<file path="src/rtl/pipe_id_exe_reg.sv">
// ID->EXE pipeline register with EXE/MEM operand forwarding, load-use stall and flush kill.
// Control fields are cleared on bubbles; the datapath fields always load because they are
// don't-care while evalid is low.
module pipe_id_exe_reg #(
  parameter logic [3:0] BUBBLE_ALUC = 4'b0000
) (
  input  logic        clock,
  input  logic        reset,
  input  logic        dvalid,
  input  logic        dwreg,
  input  logic        dm2reg,
  input  logic        dwmem,
  input  logic        djal,
  input  logic        daluimm,
  input  logic        dshift,
  input  logic [3:0]  daluc,
  input  logic [31:0] da,
  input  logic [31:0] db,
  input  logic [31:0] dimm,
  input  logic [31:0] dpc4,
  input  logic [4:0]  drs,
  input  logic [4:0]  drt,
  input  logic        duse_rs,
  input  logic        duse_rt,
  input  logic [4:0]  drn,
  input  logic [31:0] ealu,
  input  logic        mwreg,
  input  logic        mm2reg,
  input  logic [4:0]  mrn,
  input  logic [31:0] malu,
  input  logic [31:0] mmo,
  input  logic        flush,
  output logic        stall,
  output logic        evalid,
  output logic        ewreg,
  output logic        em2reg,
  output logic        ewmem,
  output logic        ejal,
  output logic        ealuimm,
  output logic        eshift,
  output logic [3:0]  ealuc,
  output logic [31:0] ea,
  output logic [31:0] eb,
  output logic [31:0] eimm,
  output logic [31:0] epc4,
  output logic [4:0]  ern0
);

  logic        evalid_q, evalid_d;
  logic        ewreg_q, ewreg_d;
  logic        em2reg_q, em2reg_d;
  logic        ewmem_q, ewmem_d;
  logic        ejal_q, ejal_d;
  logic        ealuimm_q, ealuimm_d;
  logic        eshift_q, eshift_d;
  logic [3:0]  ealuc_q, ealuc_d;
  logic [31:0] ea_q, ea_d;
  logic [31:0] eb_q, eb_d;
  logic [31:0] eimm_q, eimm_d;
  logic [31:0] epc4_q, epc4_d;
  logic [4:0]  ern0_q, ern0_d;

  logic [4:0]  ern;
  logic        e_wr;
  logic        e_fwd;
  logic        m_wr;
  logic [31:0] m_val;
  logic [31:0] fwd_a;
  logic [31:0] fwd_b;
  logic        hazard;
  logic        load;

  function automatic logic [31:0] fwd_sel(
    input logic [4:0]  src,
    input logic [31:0] rf,
    input logic        e_ok,
    input logic [4:0]  e_rn,
    input logic [31:0] e_val,
    input logic        m_ok,
    input logic [4:0]  m_rn,
    input logic [31:0] m_v
  );
    if (e_ok && (e_rn == src)) begin
      return e_val;
    end
    if (m_ok && (m_rn == src)) begin
      return m_v;
    end
    return rf;
  endfunction

  // jal writes r31 regardless of the decoded destination.
  assign ern   = ern0_q | {5{ejal_q}};
  assign e_wr  = evalid_q & ewreg_q & (ern != 5'd0);
  // A load in EXE has no data yet, so it can only stall, never forward.
  assign e_fwd = e_wr & ~em2reg_q;
  assign m_wr  = mwreg & (mrn != 5'd0);
  assign m_val = mm2reg ? mmo : malu;

  always_comb begin
    fwd_a = fwd_sel(drs, da, e_fwd, ern, ealu, m_wr, mrn, m_val);
    fwd_b = fwd_sel(drt, db, e_fwd, ern, ealu, m_wr, mrn, m_val);
  end

  assign hazard = dvalid & e_wr & em2reg_q &
                  ((duse_rs & (ern == drs)) | (duse_rt & (ern == drt)));
  assign stall  = hazard & ~flush;
  assign load   = dvalid & ~flush & ~hazard;

  always_comb begin
    evalid_d  = 1'b0;
    ewreg_d   = 1'b0;
    em2reg_d  = 1'b0;
    ewmem_d   = 1'b0;
    ejal_d    = 1'b0;
    ealuimm_d = 1'b0;
    eshift_d  = 1'b0;
    ealuc_d   = BUBBLE_ALUC;
    ea_d      = fwd_a;
    eb_d      = fwd_b;
    eimm_d    = dimm;
    epc4_d    = dpc4;
    ern0_d    = drn;
    if (load) begin
      evalid_d  = 1'b1;
      ewreg_d   = dwreg;
      em2reg_d  = dm2reg;
      ewmem_d   = dwmem;
      ejal_d    = djal;
      ealuimm_d = daluimm;
      eshift_d  = dshift;
      ealuc_d   = daluc;
    end
  end

  always_ff @(posedge clock or posedge reset) begin
    if (reset) begin
      evalid_q  <= 1'b0;
      ewreg_q   <= 1'b0;
      em2reg_q  <= 1'b0;
      ewmem_q   <= 1'b0;
      ejal_q    <= 1'b0;
      ealuimm_q <= 1'b0;
      eshift_q  <= 1'b0;
      ealuc_q   <= BUBBLE_ALUC;
      ea_q      <= 32'd0;
      eb_q      <= 32'd0;
      eimm_q    <= 32'd0;
      epc4_q    <= 32'd0;
      ern0_q    <= 5'd0;
    end else begin
      evalid_q  <= evalid_d;
      ewreg_q   <= ewreg_d;
      em2reg_q  <= em2reg_d;
      ewmem_q   <= ewmem_d;
      ejal_q    <= ejal_d;
      ealuimm_q <= ealuimm_d;
      eshift_q  <= eshift_d;
      ealuc_q   <= ealuc_d;
      ea_q      <= ea_d;
      eb_q      <= eb_d;
      eimm_q    <= eimm_d;
      epc4_q    <= epc4_d;
      ern0_q    <= ern0_d;
    end
  end

  assign evalid  = evalid_q;
  assign ewreg   = ewreg_q;
  assign em2reg  = em2reg_q;
  assign ewmem   = ewmem_q;
  assign ejal    = ejal_q;
  assign ealuimm = ealuimm_q;
  assign eshift  = eshift_q;
  assign ealuc   = ealuc_q;
  assign ea      = ea_q;
  assign eb      = eb_q;
  assign eimm    = eimm_q;
  assign epc4    = epc4_q;
  assign ern0    = ern0_q;

endmodule
</file>
<file path="config.mk">
export PLATFORM = asap7
export DESIGN_NAME = pipe_id_exe_reg
export DESIGN_NICKNAME = d
export VERILOG_FILES = /design/src/rtl/pipe_id_exe_reg.sv
export SDC_FILE = /design/constraint.sdc
export NUM_CORES = 1
export LEC_CHECK = 0
export BUFFER_PORTS_ARGS = -buffer_cell BUFx2_ASAP7_75t_R
export CAP_MARGIN = 20
export CORE_MARGIN = 3
export CORE_UTILIZATION = 51
export CORNER = BC
export CTS_CLUSTER_DIAMETER = 25
export DETAILED_ROUTE_END_ITERATION = 10
export PLACE_DENSITY = 0.95
export SYNTH_ARGS = -nofsm -noshare
export SYNTH_HDL_FRONTEND = slang
export SYNTH_SLANG_ARGS = --single-unit
</file>
<file path="constraint.sdc">
# times in ps, capacitances in fF
create_clock -name clock -period 490 [get_ports clock]
set_input_delay 49 -clock clock [delete_from_list [all_inputs] [get_ports clock]]
set_output_delay 49 -clock clock [all_outputs]
set_load 2 [all_outputs]
</file>
<file path="asap7_excerpts/config.mk">
# Some lines of asap7/config.mk
# A value set with ?= is a default, which the design's own settings replace.
export DONT_USE_CELLS          = *x1p*_ASAP7* *xp*_ASAP7*
export DONT_USE_CELLS          += SDF* ICG*
export MIN_ROUTING_LAYER       ?= M2
export MIN_CLK_ROUTING_LAYER   ?= M4
export MAX_ROUTING_LAYER       ?= M7
</file>
<file path="asap7_excerpts/tech.lef">
# Some lines of asap7/lef/asap7_tech_1x_201209.lef
LAYER M2
  TYPE ROUTING ;
  DIRECTION HORIZONTAL ;
  WIDTH 0.018 ;
  PITCH 0.045 0.036 ;
END M2
LAYER M3
  TYPE ROUTING ;
  DIRECTION VERTICAL ;
  PITCH 0.036 ;
  WIDTH 0.018 ;
END M3
LAYER M4
  TYPE ROUTING ;
  DIRECTION HORIZONTAL ;
  PITCH 0.048 ;
  WIDTH 0.024 ;
END M4
LAYER M5
  TYPE ROUTING ;
  DIRECTION VERTICAL ;
  PITCH 0.048 ;
  WIDTH 0.024 ;
END M5
LAYER M6
  TYPE ROUTING ;
  DIRECTION HORIZONTAL ;
  PITCH 0.064 ;
  WIDTH 0.032 ;
END M6
LAYER M7
  TYPE ROUTING ;
  DIRECTION VERTICAL ;
  PITCH 0.064 ;
  WIDTH 0.032 ;
  TYPE ROUTING ;
  DIRECTION VERTICAL ;
END M7
# Some lines of asap7/lef/asap7sc7p5t_28_R_1x_220121a.lef
SITE asap7sc7p5t
  CLASS CORE ;
  SIZE 0.054 BY 0.270 ;
END asap7sc7p5t
</file>
<file path="asap7_excerpts/setRC.tcl">
# Some lines of asap7/setRC.tcl
# Resistance in kohm and capacitance in fF, per um of wire. Final timing uses extracted values instead.
set_layer_rc -layer M2 -resistance 4.62311E-02 -capacitance 1.84542E-01
set_layer_rc -layer M3 -resistance 3.63251E-02 -capacitance 1.53955E-01
set_layer_rc -layer M4 -resistance 2.03083E-02 -capacitance 1.89434E-01
set_layer_rc -layer M5 -resistance 1.93005E-02 -capacitance 1.71593E-01
set_layer_rc -layer M6 -resistance 1.18619E-02 -capacitance 1.76146E-01
set_layer_rc -layer M7 -resistance 1.25311E-02 -capacitance 1.47030E-01
set_wire_rc -signal -resistance 3.23151E-02 -capacitance 1.73323E-01
set_wire_rc -clock -resistance 5.13971E-02 -capacitance 1.44549E-01
</file>
<file path="asap7_excerpts/cells.lib">
/* Parts of the Liberty data used for synthesis and timing (excerpt, values as in the source). It
   holds, for a selection of cell families, the type with the most instances after synthesis (run
   1). Some cells of the worst setup path after layout (run 1) are included. Delay tables are given
   for some arcs of that path, cut to the rows and columns near its slews and loads. The other
   tables are samples, cut to their first index points. All files have the units and conditions of
   the first. Other cells, attributes and tables are omitted. */
/* asap7/lib/NLDM/asap7sc7p5t_AO_RVT_FF_nldm_211120.lib.gz */
library (asap7sc7p5t_AO_RVT_FF_nldm_211120) {
  delay_model : table_lookup;
  capacitive_load_unit (1,ff);
  leakage_power_unit : "1pW";
  time_unit : "1ps";
  voltage_unit : "1V";
  nom_temperature : 0;
  nom_voltage : 0.77;
  operating_conditions (PVT_0P77V_0C) {
    process : 1;
    temperature : 0;
    voltage : 0.77;
  }
  lu_table_template (delay_template_7x7_x1) {
    variable_1 : input_net_transition;
    variable_2 : total_output_net_capacitance;
  }
  power_lut_template (power_template_7x7_x1) {
    variable_1 : input_transition_time;
    variable_2 : total_output_net_capacitance;
  }
  cell (AO21x1_ASAP7_75t_R) {
    area : 0.08748;
    leakage_power () {
      value : 82.0151;
    }
    pin (Y) {
      direction : output;
      function : "(A1 * A2) + (B)";
      timing () {
        related_pin : "A1";
        timing_sense : positive_unate;
        timing_type : combinational;
        cell_fall (delay_template_7x7_x1) {
          index_1 ("40, 80, 160");
          index_2 ("0.72, 1.44, 2.88");
          values ( \
            "22.8343, 25.0844, 28.9883", \
            "28.8652, 31.261, 35.103", \
            "37.7409, 40.306, 44.4185" \
          );
        }
      }
      internal_power () {
        related_pin : "B";
        when : "(!A1 * !A2)";
        rise_power (power_template_7x7_x1) {
          index_1 ("5, 10, 20");
          index_2 ("0.72, 1.44");
          values ( \
            "0.124563, 0.130423", \
            "0.118582, 0.123404", \
            "0.11508, 0.119451" \
          );
        }
      }
    }
    pin (A1) {
      direction : input;
      capacitance : 0.620008;
    }
    pin (A2) {
      direction : input;
      capacitance : 0.634173;
    }
    pin (B) {
      direction : input;
      capacitance : 0.634463;
    }
  }
}
/* asap7/lib/NLDM/asap7sc7p5t_INVBUF_RVT_FF_nldm_220122.lib.gz */
library (asap7sc7p5t_INVBUF_RVT_FF_nldm_211120) {
  cell (INVx1_ASAP7_75t_R) {
    area : 0.04374;
    leakage_power () {
      value : 32.6162;
    }
    pin (Y) {
      direction : output;
      function : "!A";
    }
    pin (A) {
      direction : input;
      capacitance : 0.683716;
    }
  }
}
/* asap7/lib/NLDM/asap7sc7p5t_SIMPLE_RVT_FF_nldm_211120.lib.gz */
library (asap7sc7p5t_SIMPLE_RVT_FF_nldm_250407) {
  lu_table_template (delay_template_7x7) {
    variable_1 : input_net_transition;
    variable_2 : total_output_net_capacitance;
  }
  cell (AND4x2_ASAP7_75t_R) {
    area : 0.11664;
    pin (Y) {
      direction : output;
      function : "(A * B * C * D)";
      timing () {
        related_pin : "C";
        timing_sense : positive_unate;
        timing_type : combinational;
        cell_rise (delay_template_7x7) {
          index_1 ("5, 10, 20");
          index_2 ("23.04, 46.08");
          values ( \
            "59.6119, 90.3532", \
            "60.3978, 91.1346", \
            "61.8433, 92.5866" \
          );
        }
      }
    }
    pin (A) {
      direction : input;
      capacitance : 0.656848;
    }
    pin (B) {
      direction : input;
      capacitance : 0.613642;
    }
    pin (C) {
      direction : input;
      capacitance : 0.611367;
    }
    pin (D) {
      direction : input;
      capacitance : 0.629098;
    }
  }
  cell (NAND2x1_ASAP7_75t_R) {
    area : 0.08748;
    pin (Y) {
      direction : output;
      function : "(!A) + (!B)";
      timing () {
        related_pin : "A";
        timing_sense : negative_unate;
        timing_type : combinational;
        cell_rise (delay_template_7x7) {
          index_1 ("40, 80, 160");
          index_2 ("0.72, 1.44");
          values ( \
            "16.4925, 19.5726", \
            "22.6271, 26.6672", \
            "31.9254, 37.2873" \
          );
        }
      }
      timing () {
        related_pin : "B";
        timing_sense : negative_unate;
        timing_type : combinational;
        cell_fall (delay_template_7x7) {
          index_1 ("40, 80, 160");
          index_2 ("23.04, 46.08");
          values ( \
            "60.9974, 107.375", \
            "73.4517, 119.847", \
            "94.5008, 144.766" \
          );
        }
      }
    }
    pin (A) {
      direction : input;
      capacitance : 1.07898;
    }
    pin (B) {
      direction : input;
      capacitance : 1.08055;
    }
  }
  cell (XNOR2x2_ASAP7_75t_R) {
    area : 0.16038;
    pin (Y) {
      direction : output;
      function : "(A * B) + (!A * !B)";
      timing () {
        related_pin : "B";
        timing_sense : non_unate;
        timing_type : combinational;
        cell_rise (delay_template_7x7) {
          index_1 ("10, 20, 40, 80");
          index_2 ("1.44, 2.88");
          values ( \
            "21.748, 24.0141", \
            "24.3823, 26.647", \
            "27.984, 30.251", \
            "33.1852, 35.4639" \
          );
        }
      }
    }
    pin (A) {
      direction : input;
      capacitance : 1.08224;
    }
    pin (B) {
      direction : input;
      capacitance : 1.01434;
    }
  }
}
/* asap7/lib/NLDM/asap7sc7p5t_SEQ_RVT_FF_nldm_220123.lib */
library (asap7sc7p5t_SEQ_RVT_FF_nldm_220123) {
  lu_table_template (delay_template_7x7) {
    variable_1 : input_net_transition;
    variable_2 : total_output_net_capacitance;
  }
  power_lut_template (passive_power_template_7x1) {
    variable_1 : input_transition_time;
  }
  cell (DFFASRHQNx1_ASAP7_75t_R) {
    area : 0.37908;
    leakage_power () {
      value : 190.671;
    }
    pin (QN) {
      direction : output;
      function : "IQN";
      timing () {
        related_pin : "CLK";
        timing_sense : non_unate;
        timing_type : rising_edge;
        cell_fall (delay_template_7x7) {
          index_1 ("10, 20, 40");
          index_2 ("5.76, 11.52, 23.04");
          values ( \
            "57.9249, 73.4601, 101.169", \
            "60.73, 76.2625, 103.966", \
            "64.8754, 80.4174, 108.155" \
          );
        }
      }
    }
    pin (CLK) {
      direction : input;
      capacitance : 0.503152;
      internal_power () {
        when : "(!D * !RESETN * !SETN * !QN)";
        rise_power (passive_power_template_7x1) {
          index_1 ("5, 10");
          values ( \
            "0.3345, 0.32966" \
          );
        }
      }
    }
    pin (D) {
      direction : input;
      capacitance : 0.623429;
    }
    pin (RESETN) {
      direction : input;
      capacitance : 0.802909;
    }
    pin (SETN) {
      direction : input;
      capacitance : 1.16446;
    }
    ff (IQN,IQNN) {
      clear : "!SETN";
      clocked_on : "CLK";
      next_state : "!D";
      preset : "!RESETN";
    }
  }
}
</file>
-- The excerpt's cells in the synthesized netlist (run 1)
- instances and area (cell type ; number ; total area (um^2)):
    INVx1 ; 148 ; 6.474
    DFFASRHQNx1 ; 144 ; 54.588
    AO21x1 ; 100 ; 8.748
    XNOR2x2 ; 6 ; 0.962
    NAND2x1 ; 4 ; 0.350
    AND4x2 ; 1 ; 0.117
    types not in the excerpt (28) ; 287 ; 27.921
    all cells ; 690 ; 99.159

-- Slew, load and delay along the final worst setup path (run 1)
With extracted wires. A load is pins plus wire; the timer also models wire resistance, so a delay can differ from the table's value at that load.
- kind: register to register
- clock arrival at the launching flip-flop: 62.6 ps
- arcs (cell type ; timing arc ; edge in and out ; input wire delay (ps) ; input slew (ps) ; load (fF) ; arc delay (ps) ; output arrival (ps)):
    DFFASRHQNx1 ; CLK->QN ; rise->fall ; 0.0 ; 14.7 ; 15.17 ; 82.6 ; 145.2
    NAND2x1 ; A->Y ; fall->rise ; 1.3 ; 89.0 ; 1.26 ; 26.8 ; 173.3
    XNOR2x2 ; B->Y ; rise->rise ; 0.1 ; 28.0 ; 1.43 ; 25.8 ; 199.2
    AND4x2 ; C->Y ; rise->rise ; 0.1 ; 9.1 ; 30.20 ; 65.0 ; 264.2
    NAND2x1 ; B->Y ; rise->fall ; 6.4 ; 106.2 ; 26.97 ; 86.7 ; 357.3
    AO21x1 ; A1->Y ; fall->fall ; 3.7 ; 142.9 ; 1.32 ; 37.9 ; 398.9
- data arrival time: 399.1 ps
- required time: 545.3 ps
- slack: 146.2 ps

==> results of run 1 <==
==> cell usage after synthesis, drive strengths merged, types with 2 or more instances <==
master	instances	area, sq um
AO21	130	11.8
AND3	78	6.82
XNOR2	7	1.14
OR5	3	0.350
INV	148	6.47
AND2	36	3.15
AO22	2	0.262
AOI21	5	0.583
AND4	4	0.423
NAND2	4	0.350
OR3	33	2.89
XOR2	5	0.802
OR4	2	0.219
DFFASRHQN	144	54.6
OA211	32	3.73
NOR2	3	0.262
BUF	43	3.69
AO211	2	0.467
==> sequential cells by signal (all words and copies together) (netlist names), 4 cells and up <==
| signal | count |
|---|---|
| ea | 32 |
| eb | 32 |
| epc4 | 32 |
| ern0 | 5 |
| eimm | 32 |
| ealuc | 4 |
==> metrics by stage <==
step / setup WS, ps / hold WS, ps
3_5_place_dp: 156 / 50.2
4_1_cts: 151 / 0.156
5_1_grt: 140 / 0.139
2_1_floorplan: 172 / 39.0
3_3_place_gp: 164 / 50.1
6_report: 146 / 2.33
==> where the power goes <==
part           internal [mW]  total [mW]  switching [mW]  leakage [nW]
clock                  0.237       0.453           0.217          4.72
combinational          0.126       0.245           0.119          50.3
sequential             0.372       0.383          0.0117          17.0
total                  0.735        1.08           0.347          72.1
==> layer usage <==
metal / global-route usage [%] / wire length, microns / up-vias / share of wire [%]
M4: 11.8 / 1160 / 230 / 25
M2: 24.7 / 1180 / 5276 / 25
M1: - / - / 3479 / -
M3: 24.5 / 1940 / 1498 / 41
M6: 0 / 0 / 6 / 0
M7: 0 / 0 / - / 0
M5: 7.66 / 444 / 6 / 9.4
==> how the worst max path moves through the flow <==
stage                     start     end  slack (ps)  cells past startpoint
after global placement     ejal  eb[17]         164                      5
after CTS                  ejal   eb[6]         151                      5
after detailed placement   ejal   eb[6]         156                      5
final                      ejal   eb[5]         146                      5
after global routing       ejal   eb[5]         140                      5
after floorplan           reset   ea[0]         172                      1
==> layout make-up <==
cell class | instances | area (sq um) | share of cell area (%)
Timing Repair Buffer | 573 | 42.2 | 27.6
Inverter | 148 | 6.50 | 4.26
Multi-Input combinational cell | 354 | 34.4 | 22.5
Sequential cell | 144 | 54.6 | 35.7
Clock inverter | 13 | 2.20 | 1.44
Tap cell | 100 | 2.92 | 1.91
Tie cell | 144 | 6.30 | 4.12
Clock buffer | 19 | 3.78 | 2.47
==> cell families after synthesis <==
| family | share of synthesized area, % |
|---|---|
| flops | 55.1 |
| simple gates | 15.1 |
| buf+inv | 10.2 |
| xor+xnor | 1.96 |
| other cells | 0.0441 |
| compound gates | 17.6 |
==> worst max-delay path: stages, from the launching register on <==
cell and delay, ps:
DFFASRHQNx1 83, NAND2x1 27, XNOR2x2 26, AND4x2 65, NAND2x1 87, AO21x1 38
==> results summary, run 1 <==
The die covers 398 sq um. Summing internal, switching and leakage power gives 1.08 mW. The final critical path time including I/O delays and setup is roughly 340 ps. 407 I/O pins were placed. Once the clock tree was built, the setup fixing pass inserted 0 buffers.

Once placement completed, the tool counted placed cells totaling ~1,300. The worst relative slew slack came out at 39.1%. For hold timing, the worst endpoint is ea[29]. The hold path startpoint is ealu[29]. After clock tree synthesis, the clock-pin slew on the worst setup and hold paths is 15 ps. The total number of clock tree sinks came out at ~140.

Clock skew on the completed layout was measured at 5.09 ps. The total count of hold-check failures in the final report came out at 0. The via count of the first global-routing pass is 9,513. Of the cells placed in the final design, the portion with a size suffix greater than 1 is 51.7%. In the layout the commonest cells are BUFx2, INVx1, DFFASRHQNx1, TIEHIx1, AO21x1. The leakage dissipation is 72.1 nW.

The DRC violation total after the first TritonRoute iteration is 338. The number of inserted diodes is 0. Synthesis produced a netlist whose cell count is ~700. In this run the worst path has a maximum fanout of 33.

Using the TritonRoute via totals, the vias-per-cell ratio works out to 7.02. The cell area reported after detailed placement is ~140 sq um. The count of unresolved DRC violations after routing is 0. The total of fill cells in the finished design came out at between 700 and 800. The worst setup path is launched from a register. The Yosys warning count is 1. The unique cell type count in the Yosys netlist came out at 34. In this run the core area contains 50 standard-cell rows. The clock latency reported for the late side of the worst-skew pair came out at 63 ps.

In the synthesized netlist the dominant register cell turns out to be DFFASRHQNx1. The number of buffers added to fix hold violations after cts is between 100 and 150. Summed over all layers, the routed wires come to 4720 microns. The total core area came out at 187 sq um. At the end of routability-driven placement, the weighted congestion stood at 0.592. The critical path class is reg -> reg. Compared with the post-synthesis result, the final layout area differs by 54.1%. The pin count of the biggest net entering global routing came out at 60. The via count is between 10,000 and 15,000. The total standard cell area after synthesis is 99.2 sq um. The sequential element share of the synthesized area came out at 55.1%. After detailed routing, the average wire length per cell comes to around 3.2 microns. Max-cap violations in this run came to 0.

The count of antenna-violating nets left after detailed routing came out at 0. The leading cell type in the layout, fill and taps excluded is BUFx2. TritonCTS built the clock tree. The number of max-slew violations in the final report came out at 0. The global-route wire length before repair came out at 6490 microns. The number of buffers inserted during clock tree synthesis came out at 17. For the pin with the worst max-slew slack, the measured transition is 195 ps.

The final HPWL from detailed placement is 3270 microns. Post-CTS repair changed the size of 0 cells. The final setup violation count is 0.

The length in cells of the worst reg-to-reg path is 5. The finished cells cover between 150 and 200 sq um. The die is approximately 20 microns wide. CTS built an H-tree with a depth of 4.

The startpoint identified for the worst register-to-register timing path is ejal. Setup repair after global routing left no endpoint under its margin. The total global-route track usage is ~14%. The worst hold path passes through 2 cells. The endpoint identified for the worst register-to-register timing path is eb[5]. Derived from the worst setup path, the maximum achievable clock frequency is 2910 MHz.

Global routing finished with a remaining overflow of 0. The post-synthesis async set-or-reset flop share came out at 100%. The final worst-path cycle share came out at 70.2%. The flop-to-flop setup slack is around 150 ps. The post-synthesis average cell area came out at between 0.1 and 0.15 sq um. The final setup TNS is 0 ps. The filler-free cell count of the finished design is 1,495. The run finished with clean final reports. The number of buffers inserted by port buffering is between 400 and 500.

For the worst setup path, the data arrival time is 399 ps. After synthesis the netlist holds a flip-flop and latch count of 144. The die span in y came out at 19.9 microns.

The initial standard-cell utilization of the core is 52.9%. For the worst setup path, the data required time is 545 ps. The worst setup path is captured at a register. In this run the deepest clock path goes through 2 buffers. The highest ir drop seen on vdd is about 2.7 mV. CTS placed an instance of BUFx4 at the clock tree root. The first-pass detailed-route iteration total is 4.

The class of the tightest hold or removal check is in -> reg. The power density over the cells is 7080 nW/um^2. Cells fill 81.6% of the core in the end.

The number of nets in the finished design is approximately 1,600.
No activity file was read; power rests on OpenSTA's default activity.
==> inputs of run 2 (changes only) <==
CORE_UTILIZATION = 43   (was 51)
PLACE_DENSITY = 0.89   (was 0.95)
clock period = 280 ps   (was 490 ps; I/O delays follow)
==> results summary, run 2 (synthesized netlist as in run 1, its figures left out) <==
The switching share of power is 32.7% (+0.57 points). The H-tree depth reported by CTS is 4 (unchanged). The clock-pin slew of the registers on the worst-case setup and hold paths came to 14 ps (about the same).

The post-route cell area came to 174 sq um (+14%). The via count came out at 12,000 (+14%). The number of buffers inserted during clock tree synthesis came out at 17 (unchanged).

The pin count of the biggest net entering global routing is 51 (-15%). The measured slew at the worst slew-check pin was 159 ps (-35.7 ps). The worst setup skew after layout is 4.27 ps (-0.820 ps). The cell area reported after detailed placement came out at 136 sq um (+1.0%). The fraction of layout cells with a size suffix above 1 came out at 59.8% (+8.1 points). The final cell utilization of the core is 77.4% (-4.2 points). The clock latency reported for the late side of the worst-skew pair is 63 ps (about the same).

The data required time of the worst path is 338 ps (-207 ps). The die area came to 449 sq um (+13%). The first-pass detailed-route iteration total is 4 (unchanged). The count of unresolved DRC violations after routing is 0 (unchanged). The sequential group share of total power is 34.4% (-1.0 points). The initial standard-cell utilization of the core is 44.2% (-8.8 points). The fraction of power consumed by the clock network is 38.8% (-3.1 points). The number of inserted diodes is 0 (unchanged). STA classifies the critical path endpoint as a register. The highest ir drop seen on vdd is 5.24 mV (+95%). The highest net fanout along the worst path came to 32 (-3.0%).

The worst hold margin is -1.95 ps (-4.28 ps). The total count of hold-check failures in the final report came to 2 (+2). The worst-case clock buffer depth came to 2 (unchanged).

The total congestion overflow after global routing came out at 0 (unchanged). The global-route wire length before repair came out at 6320 microns (-2.6%). The power density over the cells came out at 11,200 nW/um^2 (+59%). The total global-route track usage is 11.6% (-2.1 points). The die span in y came out at 21.2 microns (+6.2%). The number of vias per cell is 6.71 (-4.4%). The final worst-path cycle share is 96.7% (+26 points). The filler-free cell count of the finished design is 1,787 (+20%). The chip width came out at 21.2 microns (+6.2%).

The combinational share of power came out at 26.8% (+4.1 points). The placer's final routability congestion estimate is 0.543 (-8.3%). The final setup violation count came out at 0 (unchanged). The post-detailed-route wirelength per cell came out at 2.92 microns (-7.7%). The count of placed standard cells including taps is 1,325 (+1.8%). The worst relative slew slack is 50.3% (+11 points). The number of nets in the finished design is 1,927 (+17%).

The net switching power came out at 0.637 mW (+84%). The run finished, with violations left. Leaving out fill and tap cells, the most frequent cells in the layout are BUFx2, INVx1, DFFASRHQNx1, TIEHIx1, AO21x1.

The startpoint identified for the worst register-to-register timing path is ejal. The worst setup path is of the reg -> reg kind. The number of max-slew violations in the final report came to 0 (unchanged). The flop-to-flop setup slack came out at 9 ps (-137 ps).

The placement row count is 55 (+10%). The worst slack at placement is 36.7 ps (-119 ps). The total core area came out at 225 sq um (+20%).

The count of antenna-violating nets left after detailed routing came out at 0 (unchanged). The number of buffers inserted by port buffering is 406 (unchanged). The total number of clock tree sinks came out at 144 (unchanged). The DRC violation total after the first TritonRoute iteration is 384 (+14%). The via count of the first global-routing pass came out at 9,920 (+4.3%). The final critical path time including I/O delays and setup came out at 271 ps (-73.2 ps). The checks that failed: negative hold slack.

The final HPWL from detailed placement is 3210 microns (-1.8%). The highest clock rate came out at 3690 MHz (+27%). The final setup TNS came out at 0 ps (unchanged). The number of primary I/O pins came out at 407 (unchanged). Setup repair after global routing left no endpoint under its margin. The power after layout is 1.95 mW (+80%). Leaving out fill and tap cells, the most frequent cell in the layout is BUFx2. The total length of routed wires came out at 5210 microns (+10%).

The signed area change from the synthesized netlist to the final layout came out at 75.2%. The final worst slack came out at 9.36 ps (-137 ps). The design internal power is 1.31 mW (+79%). STA classifies the critical path startpoint as a register. The leakage dissipation came out at 85.1 nW (+18%). The length in cells of the worst reg-to-reg path was 7 (+2). In this run the worst hold path is classified as in -> async. The clock tree from TritonCTS is built. The max capacitance violation total came out at 0 (unchanged).

The signal arrival time at the worst endpoint came out at 329 ps (-71 ps). The reg-to-reg critical path endpoint is ea[6]. Clock tree synthesis selected as its root buffer the cell BUFx4.
==> run 2: area by class of cell <==
type	count	area, sq um
multi-input combinational	354	34.4
timing repair buffer	856	62.9
clock inverter	14	2.49
clock buffer	17	3.37
fill	832	50.8
tie	144	6.30
inverter	148	6.50
sequential	144	54.6
tap	110	3.21
==> run 2: power by group through the flow <==
stage	combinational, mW	sequential, mW	clock, mW
4_1_cts	0.452	0.667	0.748
3_5_place_dp	0.366	0.680	0
5_1_grt	0.540	0.671	0.779
2_1_floorplan	0.199	0.681	0
6_report	0.524	0.671	0.757
3_3_place_gp	0.362	0.679	0
==> run 2: worst max-delay path: stages, from the launching register on <==
cell and delay, ps:
DFFASRHQNx1 39, BUFx3 26, AND2x2 26, XNOR2x1 21
OR4x2 59, OA211x2 49, AO21x2 18, BUFx2 14
==> run 2: how the worst max path moves through the flow <==
stage / startpoint / endpoint / slack [ps] / cells past startpoint
2_1_floorplan: ejal / stall / 66 / 8
3_3_place_gp: ejal / ea[3] / 39 / 6
3_5_place_dp: ejal / ea[4] / 37 / 6
4_1_cts: ejal / stall / 16 / 7
5_1_grt: ejal / ea[6] / 7 / 7
6_report: ejal / ea[6] / 9 / 7
==> run 2: repair_timing <==
| item | in CTS | in global routing |
|---|---|---|
| setup buffers | 1 | 0 |
| gates resized for setup | 0 | 0 |
| endpoints found under the setup margin | 1 | 0 |
| endpoints found under the hold margin | 181 | 118 |
| hold buffers | 272 | 158 |
==> run 2: routing by layer <==
metal | global-route usage [%] | routed length, microns | up-vias
M7 | 0 | 0 | -
M6 | 0 | 16 | 0
M5 | 7.40 | 520 | 8
M4 | 9.00 | 1140 | 337
M3 | 21.3 | 2280 | 1638
M2 | 20.2 | 1260 | 5972
M1 | - | - | 4044
